File: config.mk
export PLATFORM = ihp-sg13g2
export DESIGN_NAME = mem_stage
export DESIGN_NICKNAME = d
export VERILOG_FILES = /design/src/rtl/mem_stage.sv
export SDC_FILE = /design/constraint.sdc
export NUM_CORES = 1
export LEC_CHECK = 0
export ABC_CLOCK_PERIOD_IN_PS = 2900
export BUFFER_PORTS_ARGS = -buffer_cell sg13g2_buf_2
export CORE_MARGIN = 22
export CORE_UTILIZATION = 50
export CTS_BUF_LIST = sg13g2_buf_4
export DETAILED_ROUTE_END_ITERATION = 12
export PLACE_DENSITY = 0.78
export SETUP_SLACK_MARGIN = 0.5
export SLEW_MARGIN = 20
export SYNTH_ARGS = -nofsm -noshare
export SYNTH_HDL_FRONTEND = slang
export SYNTH_SLANG_ARGS = --single-unit
File: constraint.sdc
create_clock -name clk -period 2.9 [get_ports clk]
set_input_delay 0.58 -clock clk [delete_from_list [all_inputs] [get_ports clk]]
set_output_delay 0.58 -clock clk [all_outputs]
set_load 0.05 [all_outputs]
File: src/rtl/mem_stage.sv
// Memory-access stage: retires ALU results and performs load/store over a
// req/ack handshake with a timeout guard, emitting one writeback record per instruction.
module mem_stage #(
  parameter int unsigned TIMEOUT = 15,
  parameter int unsigned RD_LSB  = 9
) (
  input  logic        clk,
  input  logic        rst,
  input  logic        in_valid,
  output logic        in_ready,
  input  logic [15:0] aluresult,
  input  logic [15:0] instrin,
  input  logic [15:0] stdata,
  input  logic        isld,
  input  logic        isst,
  input  logic        iswb,
  output logic        mem_req,
  output logic        mem_we,
  output logic [15:0] mem_addr,
  output logic [15:0] mem_wdata,
  input  logic        mem_ack,
  input  logic [15:0] mem_rdata,
  output logic        out_valid,
  output logic [15:0] out_instr,
  output logic        wb_en,
  output logic [2:0]  wb_rd,
  output logic [15:0] wb_data,
  output logic        err
);

  typedef enum logic [0:0] {IDLE = 1'b0, MEM = 1'b1} state_t;

  localparam logic [7:0] TO_LAST = 8'(TIMEOUT - 1);

  state_t      r_state, w_state_nxt;
  logic [7:0]  r_wait, w_wait_nxt;
  logic [15:0] r_addr, w_addr_nxt;
  logic [15:0] r_wdata, w_wdata_nxt;
  logic [15:0] r_instr, w_instr_nxt;
  logic        r_we, w_we_nxt;
  logic        r_err, w_err_nxt;
  logic        r_out_valid, w_out_valid_nxt;
  logic [15:0] r_out_instr, w_out_instr_nxt;
  logic        r_wb_en, w_wb_en_nxt;
  logic [2:0]  r_wb_rd, w_wb_rd_nxt;
  logic [15:0] r_wb_data, w_wb_data_nxt;
  logic        w_accept;

  assign w_accept = in_valid && (r_state == IDLE);

  always_ff @(posedge clk) begin
    if (rst) begin
      r_state     <= IDLE;
      r_wait      <= 8'd0;
      r_addr      <= 16'd0;
      r_wdata     <= 16'd0;
      r_instr     <= 16'd0;
      r_we        <= 1'b0;
      r_err       <= 1'b0;
      r_out_valid <= 1'b0;
      r_out_instr <= 16'd0;
      r_wb_en     <= 1'b0;
      r_wb_rd     <= 3'd0;
      r_wb_data   <= 16'd0;
    end else begin
      r_state     <= w_state_nxt;
      r_wait      <= w_wait_nxt;
      r_addr      <= w_addr_nxt;
      r_wdata     <= w_wdata_nxt;
      r_instr     <= w_instr_nxt;
      r_we        <= w_we_nxt;
      r_err       <= w_err_nxt;
      r_out_valid <= w_out_valid_nxt;
      r_out_instr <= w_out_instr_nxt;
      r_wb_en     <= w_wb_en_nxt;
      r_wb_rd     <= w_wb_rd_nxt;
      r_wb_data   <= w_wb_data_nxt;
    end
  end

  always_comb begin
    w_state_nxt     = r_state;
    w_wait_nxt      = r_wait;
    w_addr_nxt      = r_addr;
    w_wdata_nxt     = r_wdata;
    w_instr_nxt     = r_instr;
    w_we_nxt        = r_we;
    w_err_nxt       = r_err;
    w_out_valid_nxt = 1'b0;
    w_out_instr_nxt = r_out_instr;
    w_wb_en_nxt     = 1'b0;
    w_wb_rd_nxt     = r_wb_rd;
    w_wb_data_nxt   = r_wb_data;
    case (r_state)
      IDLE: begin
        if (w_accept) begin
          if (isld || isst) begin
            w_state_nxt = MEM;
            w_wait_nxt  = 8'd0;
            w_addr_nxt  = aluresult;
            w_wdata_nxt = stdata;
            w_instr_nxt = instrin;
            // Both flags set is illegal: it runs as a load and flags the error.
            w_we_nxt    = isst && !isld;
            if (isld && isst) begin
              w_err_nxt = 1'b1;
            end else begin
              w_err_nxt = r_err;
            end
          end else begin
            w_out_valid_nxt = 1'b1;
            w_out_instr_nxt = instrin;
            w_wb_en_nxt     = iswb;
            w_wb_rd_nxt     = instrin[RD_LSB +: 3];
            w_wb_data_nxt   = aluresult;
          end
        end else begin
          w_state_nxt = IDLE;
        end
      end
      MEM: begin
        // An ack on the final wait cycle takes precedence over the timeout.
        if (mem_ack) begin
          w_state_nxt     = IDLE;
          w_out_valid_nxt = 1'b1;
          w_out_instr_nxt = r_instr;
          w_wb_rd_nxt     = r_instr[RD_LSB +: 3];
          if (r_we) begin
            w_wb_en_nxt   = 1'b0;
            w_wb_data_nxt = 16'd0;
          end else begin
            w_wb_en_nxt   = 1'b1;
            w_wb_data_nxt = mem_rdata;
          end
        end else if (r_wait == TO_LAST) begin
          w_state_nxt     = IDLE;
          w_out_valid_nxt = 1'b1;
          w_out_instr_nxt = r_instr;
          w_wb_rd_nxt     = r_instr[RD_LSB +: 3];
          w_wb_en_nxt     = 1'b0;
          w_wb_data_nxt   = 16'd0;
          w_err_nxt       = 1'b1;
        end else begin
          w_wait_nxt = r_wait + 8'd1;
        end
      end
      default: begin
        w_state_nxt = IDLE;
      end
    endcase
  end

  assign in_ready  = (r_state == IDLE);
  assign mem_req   = (r_state == MEM);
  assign mem_we    = (r_state == MEM) && r_we;
  assign mem_addr  = r_addr;
  assign mem_wdata = r_wdata;
  assign out_valid = r_out_valid;
  assign out_instr = r_out_instr;
  assign wb_en     = r_wb_en;
  assign wb_rd     = r_wb_rd;
  assign wb_data   = r_wb_data;
  assign err       = r_err;

endmodule

==> out/results.txt, run 1 <==
Most used flip-flop cell after synthesis: dfrbpq_1
Max Clock Freq: 579 MHz
Initial antenna violation count: 0
Buffers added on ports: 143
Final min period: 1730 ps
Synth cell count leaders: nand2_1 (103), dfrbpq_1 (93), a21oi_1 (52), inv_1 (36), a221oi_1 (34)
#FFs+latches synth: 93
Mapped cell area: 8300 sq um
Post-CTS Setup Bufs: 0
Fin. max-slew vios: 0
Antenna cells: 0
Failing checks: fanout limit
Req. time, crit path: 3040 ps
P_int: 0.00217 W
Ys Warns: 1
Worst-Skew Late Latency: 290 ps
Nets@finish: 835
Critical path class: input port to flop
PD cells: 263 nW/um^2
Clock power share: 17.8%
Most frequent cell after synthesis: nand2_1
Fillers: 830
Max FO, Critical Path: 8
Cts hold-fix bufs: 0
HP Class: flop to flop
Top cells by area, synth: dfrbpq_1 (55%), nand2_1 (9.0%), a221oi_1 (5.9%), a21oi_1 (5.7%), buf_1 (2.6%)
Final hold violation count: 0
Multi-input gate area: 3060 sq um
Vias per cell: 5.49
Metal3 routed WL: 8840 um
Row cnt: 33
Critical path arrival: 1860 ps
Layout area overhead: 26.0%
Max-fanout violation count: 1
Share of post-route cells with drive strength above 1: 21.4%
Drt pass-1 iters: 4
Total power: 0.00275 W
Sequential share of power: 67.6%
Core region area: 16000 sq um
Grt ovf: 0
Wire per inst: 24.9 um
Non-filler cells, final: 765
# setup viols final: 0
Placed Cells: 745
Register cell area after layout: 4560 sq um
Final worst-path cycle share: 59.6%
Synth Instances: 506
Vias in the first global route: 4449
WL Metal4: 227 um
WL Metal2: 9950 um
Final setup skew: 8.12 ps
Sw frac: 21.1%
Max-Cap Viols: 0
CTS tree: done
Area leader, netlist: dfrbpq_1
NetSw: 0.000579 W
CTS Buf Count: 17
Post-route ant nets: 0
Gr usage total: 8.69%
RD Place Congestion: 0.580
Combinational power share: 14.6%
First-pass GRT wire length: 30000 um
Post-synth top area share: 54.9%
Actual slew at the worst max-slew pin: 346 ps
Critical Path Sink Type: flop
Initial Utilization: 51.7%
Final TNS setup: 0 ps
Worst-case clock buffer depth: 2
Die width: 173 um
Largest net degree at the start of global routing: 17
R2r setup slk: 1220 ps
Clock root buffer master: buf_4
DR DRC count: 0
Static Leak: 396 nW
Relative slew margins: 86.2%
Unrepaired setup endpoints after global routing: false
Netlist cell types: 31
Maximum VDD drop: 0.00679 V
Initial drt markers: 223
Status: finished, violations left
CTS sink count: 93
CP startpoint kind: input port
I/O pin count: 144
Tap cells: 0
Final hold slack: 302 ps
Drt total wl: 19000 um
Routed vias: 4201
H-tree levels: 4
Resize count post-CTS: 0
Dpl hpwl: 15800 um
Mapped Avg Cell Area: 16.4 sq um
Clock slew at reported path FFs: 50 ps
Die H: 173 um
Register area share after synthesis: 54.9%
Die ar.: 29900 sq um
-- power groups by stage --
stage | logic (W) | clock network, W | registers, W
after global placement | 0.000395 | 0 | 0.00188
final | 0.000401 | 0.000490 | 0.00186
after global routing | 0.000437 | 0.000544 | 0.00186
after detailed placement | 0.000400 | 0 | 0.00188
after CTS | 0.000401 | 0.000503 | 0.00186
after floorplan | 0.000162 | 0 | 0.00199
-- through the flow --
stage	setup WS, ps	util, %	instance area [sq um]
after floorplan	1300	-	8970
after global placement	1010	63.5	10200
after detailed placement	935	63.5	10200
after CTS	1210	65.2	10500
after global routing	1100	65.2	10500
final	1170	65.2	10500
-- cell families after synthesis --
logic type,Yosys count,share of synthesized area [%]
simple gates,194,19.6
compound gates,125,16.4
buf+inv,89,8.20
flops,93,54.9
other cells,1,0.0874
xor+xnor,1,0.175
mux,3,0.656
-- metal layers --
| layer | global-route usage (%) | up-vias | share of wire [%] |
|---|---|---|---|
| Metal5 | 0 | - | 0 |
| Metal1 | - | 2231 | - |
| Metal2 | 21.6 | 1923 | 52 |
| Metal4 | 0 | 0 | 1.2 |
| Metal3 | 14.1 | 47 | 46 |
-- state kept, by name (all words and copies together), names as in the netlist --
| signal | count |
|---|---|
| mem_addr | 16 |
| mem_wdata | 16 |
| out_instr | 16 |
| r_instr | 16 |
| wb_data | 16 |
| r_wait | 8 |
| err | 1 |
| mem_req | 1 |
| out_valid | 1 |
| r_we | 1 |
| wb_en | 1 |
-- area by class of cell --
| class | instances | share of cell area [%] |
|---|---|---|
| Sequential cell | 93 | 43.6 |
| Multi-Input combinational cell | 323 | 29.2 |
| Timing Repair Buffer | 199 | 16.3 |
| Tie cell | 93 | 6.45 |
| Clock buffer | 17 | 2.36 |
| Inverter | 37 | 1.94 |
| Clock inverter | 3 | 0.156 |
-- final timing paths --
check                             start                    endpoint  cells past startpoint
max                             mem_ack     wb_data[8]$_SDFFE_PP0P_                      7
max reg2reg      r_wait[4]$_SDFFE_PP0P_     wb_data[8]$_SDFFE_PP0P_                      7
min reg2reg  mem_wdata[10]$_SDFFE_PP0P_  mem_wdata[10]$_SDFFE_PP0P_                      2
min          mem_wdata[10]$_SDFFE_PP0P_  mem_wdata[10]$_SDFFE_PP0P_                      2
-- layout by cell type, fill, tap and decap left out, drive strengths merged --
cell | synthesis | layout
buf | 52 | 216
a22oi | 18 | 18
nor4 | 3 | 3
a21o | 1 | 1
nand2b | 1 | 1
nand3 | 20 | 20
a21oi | 53 | 53
inv | 37 | 40
or3 | 2 | 2
nor3 | 8 | 8
nand3b | 17 | 17
o21ai | 19 | 19
dfrbpq | 93 | 93
or4 | 1 | 1
nand2 | 103 | 103
mux2 | 3 | 3
tiehi | 1 | 93
or2 | 4 | 4
nor2 | 23 | 23
and2 | 3 | 3
a221oi | 34 | 34
xor2 | 1 | 1
nand4 | 4 | 4
nor2b | 5 | 5
-- critical path: stages --
cell and delay [ps]:
buf_2 70, nor2b_1 230, nand2_1 300, buf_1 220, buf_1 170, buf_1 130, a221oi_1 170
(Power assumes the default switching activity.)
==> run 2, diff against run 1 <==
- ABC_CLOCK_PERIOD_IN_PS: 2900 -> 1500
- CORE_UTILIZATION: 50 -> 49
- PLACE_DENSITY: 0.78 -> 0.8
- clock period: 2.9 -> 1.5 ns (I/O delays scaled with it)
==> run 2 against run 1 <==
Against the previous run: the flow still finishes with violations (fanout limit); critical endpoint is now out_instr[12]$_SDFFE_PP0P_; worst setup slack got worse by 930 ps; worst hold slack got worse by 130 ps; sequential share of layout area is 7.7 points lower; clock skew increased by 2.3 ps; flip-flop and latch count unchanged.
==> out/results.txt, run 2 (synthesis results as in run 1) <==
Status: finished, violations left
Failing checks: fanout limit
I/O pin count: 144 (unchanged)
First-pass GRT wire length: 32400 um (+8.0%)
WL Metal2: 12300 um (+23%)
Max-Cap Viols: 0 (unchanged)
PD cells: 453 nW/um^2 (+72%)
Row cnt: 34 (+3.0%)
Final min period: 1260 ps
CTS sink count: 93 (unchanged)
Slowest cell on crit path: or4_1
Static Leak: 363 nW (-8.3%)
Drt total wl: 22600 um (+19%)
Layout Utilization: 76.3% (+11 points)
# setup viols final: 0 (unchanged)
Nets@finish: 890 (+6.6%)
Gr usage total: 9.31% (+0.62 points)
Drt pass-1 iters: 4 (unchanged)
Initial Utilization: 49.7% (-2.1 points)
Most frequent cells in the layout: buf_2 (124), tiehi (93), nand2_2 (92)
Initial antenna violation count: 0 (unchanged)
Maximum VDD drop: 0.00644 V (-5.1%)
Share of post-route cells with drive strength above 1: 44.0% (+23 points)
Clock root buffer master: buf_4
Cts hold-fix bufs: 0 (unchanged)
Die H: 174 um (+0.76%)
Final hold violation count: 0 (unchanged)
H-tree levels: 4 (unchanged)
CTS Buf Count: 17 (unchanged)
Tap cells: 0 (unchanged)
Dpl hpwl: 16400 um (+3.7%)
Req. time, crit path: 1660 ps (-1380 ps)
HP Class: input port to flop
Layout area overhead: 53.6%
Metal3 routed WL: 9220 um (+4.3%)
Die width: 174 um (+0.76%)
WL Metal4: 1150 um (+410%)
Max-fanout violation count: 1 (unchanged)
Max incr delay on CP: 210 ps (-90 ps)
Actual slew at the worst max-slew pin: 383 ps (+36.9 ps)
Max FO, Critical Path: 7 (-1)
Critical path class: flop to flop
Leading cell type in the layout, fill and taps excluded: buf_2
Grt ovf: 0 (unchanged)
Final TNS setup: 0 ps (unchanged)
Post-route ant nets: 0 (unchanged)
Max Clock Freq: 793 MHz
DR DRC count: 0 (unchanged)
Clock slew at reported path FFs: 50 ps (about the same)
Final setup skew: 10.4 ps (+2.30 ps)
Vias in the first global route: 4699 (+5.6%)
CP startpoint kind: flop
CTS tree: done
Final worst-path cycle share: 84.0%
Core region area: 16700 sq um (+4.2%)
Buffers added on ports: 143 (unchanged)
Unrepaired setup endpoints after global routing: true
Antenna cells: 0 (unchanged)
Cells along the critical path: or4_1 -> or3_2 -> a21o_2 -> buf_8 -> buf_1 -> a221oi_1
Routed vias: 4816 (+15%)
Die ar.: 30300 sq um (+1.5%)
Vias per cell: 5.79 (+5.4%)
Initial drt markers: 274 (+23%)
Relative slew margins: 84.7% (-1.5 points)
RD Place Congestion: 0.574 (-0.95%)
Fin. max-slew vios: 0 (unchanged)
Critical path arrival: 1420 ps (-440 ps)
Critical Path Sink Type: flop
Worst-Skew Late Latency: 300 ps (about the same)
Largest net degree at the start of global routing: 17 (unchanged)
Wire per inst: 27.2 um (+9.5%)
Worst-case clock buffer depth: 2 (unchanged)
## run 2: changes by cell type in the layout (fill, tap and decap cells not counted), moves of 3 or more
cell      change
nand2_2      +92
buf_8        +41
buf_16       +11
a21oi_1      -34
dfrbpq_2      +7
nand2_1      -92
buf_4        +26
buf_1         -4
buf_2        -19
inv_1        +12
nor3_1        -3
dfrbpq_1      -7
nor3_2        +3
a21oi_2      +34
## run 2: per-layer routing
| layer | GRT usage (%) | up-vias | share of wire [%] |
|---|---|---|---|
| Metal5 | 0 | - | 0.066 |
| Metal4 | 0.104 | 2 | 5.1 |
| Metal3 | 14.0 | 232 | 41 |
| Metal2 | 24.4 | 2219 | 54 |
| Metal1 | - | 2363 | - |
## run 2: power breakdown
| group | total [W] | switching [W] | internal, W |
|---|---|---|---|
| clock | 0.00103 | 0.000582 | 0.000445 |
| sequential | 0.00361 | 0.0000703 | 0.00354 |
| combinational | 0.00114 | 0.000643 | 0.000498 |
## run 2: cell type report
| class | count | area [sq um] |
|---|---|---|
| clock buffers | 17 | 247 |
| clock inverters | 15 | 81.6 |
| fillers | 672 | 3970 |
| inverters | 37 | 214 |
| multi-input cells | 323 | 3620 |
| flip-flops and latches | 93 | 4570 |
| tie cells | 93 | 675 |
| repair buffers | 254 | 3350 |
## run 2: path summary, 6_finish.rpt
kind / from / end / slack [ps] / cells after the start
setup / recovery: r_wait[6]$_SDFFE_PP0P_ / out_instr[12]$_SDFFE_PP0P_ / 240 / 6
hold / removal: stdata[6] / mem_wdata[6]$_SDFFE_PP0P_ / 170 / 3
setup reg to reg: r_wait[6]$_SDFFE_PP0P_ / out_instr[12]$_SDFFE_PP0P_ / 240 / 6
hold reg to reg: mem_addr[3]$_SDFFE_PP0P_ / mem_addr[3]$_SDFFE_PP0P_ / 300 / 2
## run 2: repair_timing
action	4_1_cts	5_1_grt
gates cloned	0	0
pin swaps	31	55
setup buffers	29	13
endpoints found under the setup margin	84	128
resized for setup	59	190
## run 2: worst max-delay path, delay by kind of cell (launching register included)
family          cells  cell delay [ps]
buf+inv             2              180
compound gates      2              340
simple gates        2              390
flops               1              200
## run 2: stage by stage
| step | instance area, sq um | hold WS (ps) | power [W] | setup WS [ps] | cells |
|---|---|---|---|---|---|
| finish | 12800 | 170 | 0.00578 | 239 | 832 |
| CTS | 11400 | 155 | 0.00554 | 248 | 819 |
| global placement | 10500 | 283 | 0.00444 | 140 | 758 |
| global route | 12800 | 134 | 0.00596 | 189 | 832 |
| floorplan | 9450 | 279 | 0.00422 | 354 | 598 |
| detailed placement | 10500 | 290 | 0.00446 | 40.3 | 758 |
==> run 3, diff against run 2 <==
- ABC_CLOCK_PERIOD_IN_PS: 1500 -> 1000
- clock period: 1.5 -> 1 ns (I/O delays scaled with it)
==> run 3 against run 2 <==
Against the previous run: the run ends with fanout limit, setup timing unresolved; count of clock-buffer cells in the layout stayed put; power is 61% higher; cell area is 16% higher; first-iteration DRC count is 58% higher; routed wire length is 28% higher; critical endpoint is now wb_data[2]$_SDFFE_PP0P_.
==> out/results.txt, run 3 (synthesis results as in run 1) <==
Drt pass-1 iters: 5 (+1)
Max-Cap Viols: 0 (unchanged)
Clock power share: 17.4% (-0.4 points)
Max Clock Freq: 758 MHz (-4.5%)
Fin. max-slew vios: 0 (unchanged)
Initial Utilization: 49.7% (unchanged)
Static Leak: 314 nW (-14%)
Relative slew margins: 89.5% (+4.7 points)
Clock root buffer master: buf_4
Layout area overhead: 77.8%
R2r worst-path depth: 6 (unchanged)
Final hold violation count: 0 (unchanged)
Crit. Startpoint: r_wait[4]$_SDFFE_PP0P_
FF-to-FF Start: r_wait[4]$_SDFFE_PP0P_
Wire per inst: 31.1 um (+14%)
CTS Buf Count: 17 (unchanged)
Post-route ant nets: 0 (unchanged)
DR DRC count: 0 (unchanged)
Slowest cell on crit path: or4_1
Max FO, Critical Path: 8 (+1)
Final setup skew: 11.1 ps (+0.701 ps)
Drt total wl: 29000 um (+28%)
Max incr delay on CP: 220 ps (about the same)
Clock slew at reported path FFs: 60 ps (about the same)
Worst path bufs/invs: 2 (unchanged)
Critical Path Sink Type: flop
I/O pin count: 144 (unchanged)
Grt ovf: 0 (unchanged)
Maximum VDD drop: 0.0190 V (+200%)
R2r endpoint: wb_data[2]$_SDFFE_PP0P_
CTS sink count: 93 (unchanged)
Cells along the critical path: or4_1 -> or3_1 -> a21o_2 -> buf_4 -> buf_4 -> a221oi_1
Most frequent cells in the layout: buf_1 (128), buf_8 (108), buf_2 (97)
P_int: 0.00711 W (+59%)
Worst-case clock buffer depth: 2 (unchanged)
Antenna cells: 0 (unchanged)
Critical Path Sink: wb_data[2]$_SDFFE_PP0P_
Failing checks: fanout limit, setup timing
Fillers: 425 (-37%)
R2r setup slk: -320 ps (-560 ps)
Delay-heaviest family, CP: compound AO/OA/AOI/OAI gates
Sequential share of power: 59.1% (-3.4 points)
RD Place Congestion: 0.589 (+2.6%)
Fin area: 14800 sq um (+16%)
First-pass GRT wire length: 37600 um (+16%)
NetSw: 0.00219 W (+69%)
PD cells: 630 nW/um^2 (+39%)
Metal3 routed WL: 10800 um (+17%)
Final hold slack: 68.0 ps (-102 ps)
Layout Utilization: 88.3% (+12 points)
Die ar.: 30300 sq um (unchanged)
H-tree levels: 4 (unchanged)
Actual slew at the worst max-slew pin: 263 ps (-119 ps)
CTS tree: done
WL Metal4: 2600 um (+130%)
Max-fanout violation count: 1 (unchanged)
Buffers added on ports: 143 (unchanged)
Worst-Skew Late Latency: 300 ps (about the same)
Final worst-path cycle share: 132% (+48 points)
Nets@finish: 990 (+11%)
Die width: 174 um (unchanged)
WL Metal2: 15600 um (+27%)
Routed vias: 5583 (+16%)
Tap cells: 0 (unchanged)
Combinational power share: 23.5% (+3.8 points)
CP dominant cell by count: buf_4
Vias in the first global route: 5149 (+9.6%)
Status: finished, violations left
Largest net degree at the start of global routing: 17 (unchanged)
Initial antenna violation count: 0 (unchanged)
# setup viols final: 62 (+62)
Gr usage total: 11.0% (+1.7 points)
Worst path depth: 6 (unchanged)
Total power: 0.00930 W (+61%)
Initial drt markers: 432 (+58%)
Sw frac: 23.6% (+1.1 points)
Final worst slack: -320 ps (-559 ps)
Dpl hpwl: 17100 um (+4.4%)
Final min period: 1320 ps (+59.0 ps)
Critical path class: flop to flop
Placed cell areas: 11200 sq um (+6.8%)
HP Class: input port to flop
Share of post-route cells with drive strength above 1: 49.6% (+5.6 points)
Req. time, crit path: 1140 ps (-520 ps)
Core region area: 16700 sq um (unchanged)
Unrepaired setup endpoints after global routing: true
Vias per cell: 5.99 (+3.5%)
Die H: 174 um (unchanged)
Critical path arrival: 1460 ps (+40 ps)
Max Used Layer: Metal4
Leading cell type in the layout, fill and taps excluded: buf_1
CP startpoint kind: flop
Row cnt: 34 (unchanged)
Cts hold-fix bufs: 0 (unchanged)
==> run 3: worst min path at each step <==
stage / from / endpoint / slack (ps) / cells past startpoint
5_1_grt: stdata[3] / mem_wdata[3]$_SDFFE_PP0P_ / 30 / 3
3_3_place_gp: mem_wdata[0]$_SDFFE_PP0P_ / mem_wdata[0]$_SDFFE_PP0P_ / 280 / 2
6_report: stdata[3] / mem_wdata[3]$_SDFFE_PP0P_ / 70 / 3
3_5_place_dp: mem_addr[11]$_SDFFE_PP0P_ / mem_addr[11]$_SDFFE_PP0P_ / 290 / 2
2_1_floorplan: r_instr[0]$_SDFFE_PP0P_ / r_instr[0]$_SDFFE_PP0P_ / 280 / 2
4_1_cts: stdata[15] / mem_wdata[15]$_SDFFE_PP0P_ / 60 / 3
==> run 3: cell type report <==
cell class	instances	area, sq um	area share, %
timing repair buffer	354	5150	34.9
sequential	93	4680	31.7
multi-input combinational	323	3720	25.2
tie	93	675	4.57
clock buffer	17	247	1.67
inverter	37	214	1.45
clock inverter	15	81.6	0.553
==> run 3: metrics by stage <==
step / setup TNS [ps] / instances / worst slack [ps]
finish: -9300 / 932 / -320
global route: -13380 / 932 / -338
CTS: -7000 / 881 / -215
detailed placement: -8530 / 790 / -237
global placement: -5740 / 790 / -158
floorplan: -4610 / 598 / -146
==> run 3: what timing repair did <==
item | in CTS | in global routing
pin swaps | 13 | 34
gates resized for setup | 316 | 64
setup buffers | 59 | 51
setup endpoints to repair | 166 | 166
==> run 3: power by group through the flow <==
stage          Clock [W]  Sequential, W  Combinational, W
5_1_grt          0.00177        0.00550           0.00229
3_3_place_gp           0        0.00546           0.00134
4_1_cts          0.00159        0.00548           0.00192
2_1_floorplan          0        0.00577          0.000600
6_report         0.00162        0.00550           0.00219
3_5_place_dp           0        0.00547           0.00138
==> run 3: worst register-to-register path, stage by stage (launching register included) <==
cell      delay (ps)
dfrbpq_1         190
or4_1            220
or3_1            160
a21o_2           190
buf_4            100
buf_4             90
a221oi_1         210
==> run 3: layer usage <==
| metal | global-route usage [%] | vias to the layer above |
|---|---|---|
| Metal5 | 0 | - |
| Metal4 | 0.373 | 0 |
| Metal3 | 14.9 | 370 |
| Metal2 | 30.7 | 2652 |
| Metal1 | - | 2561 |
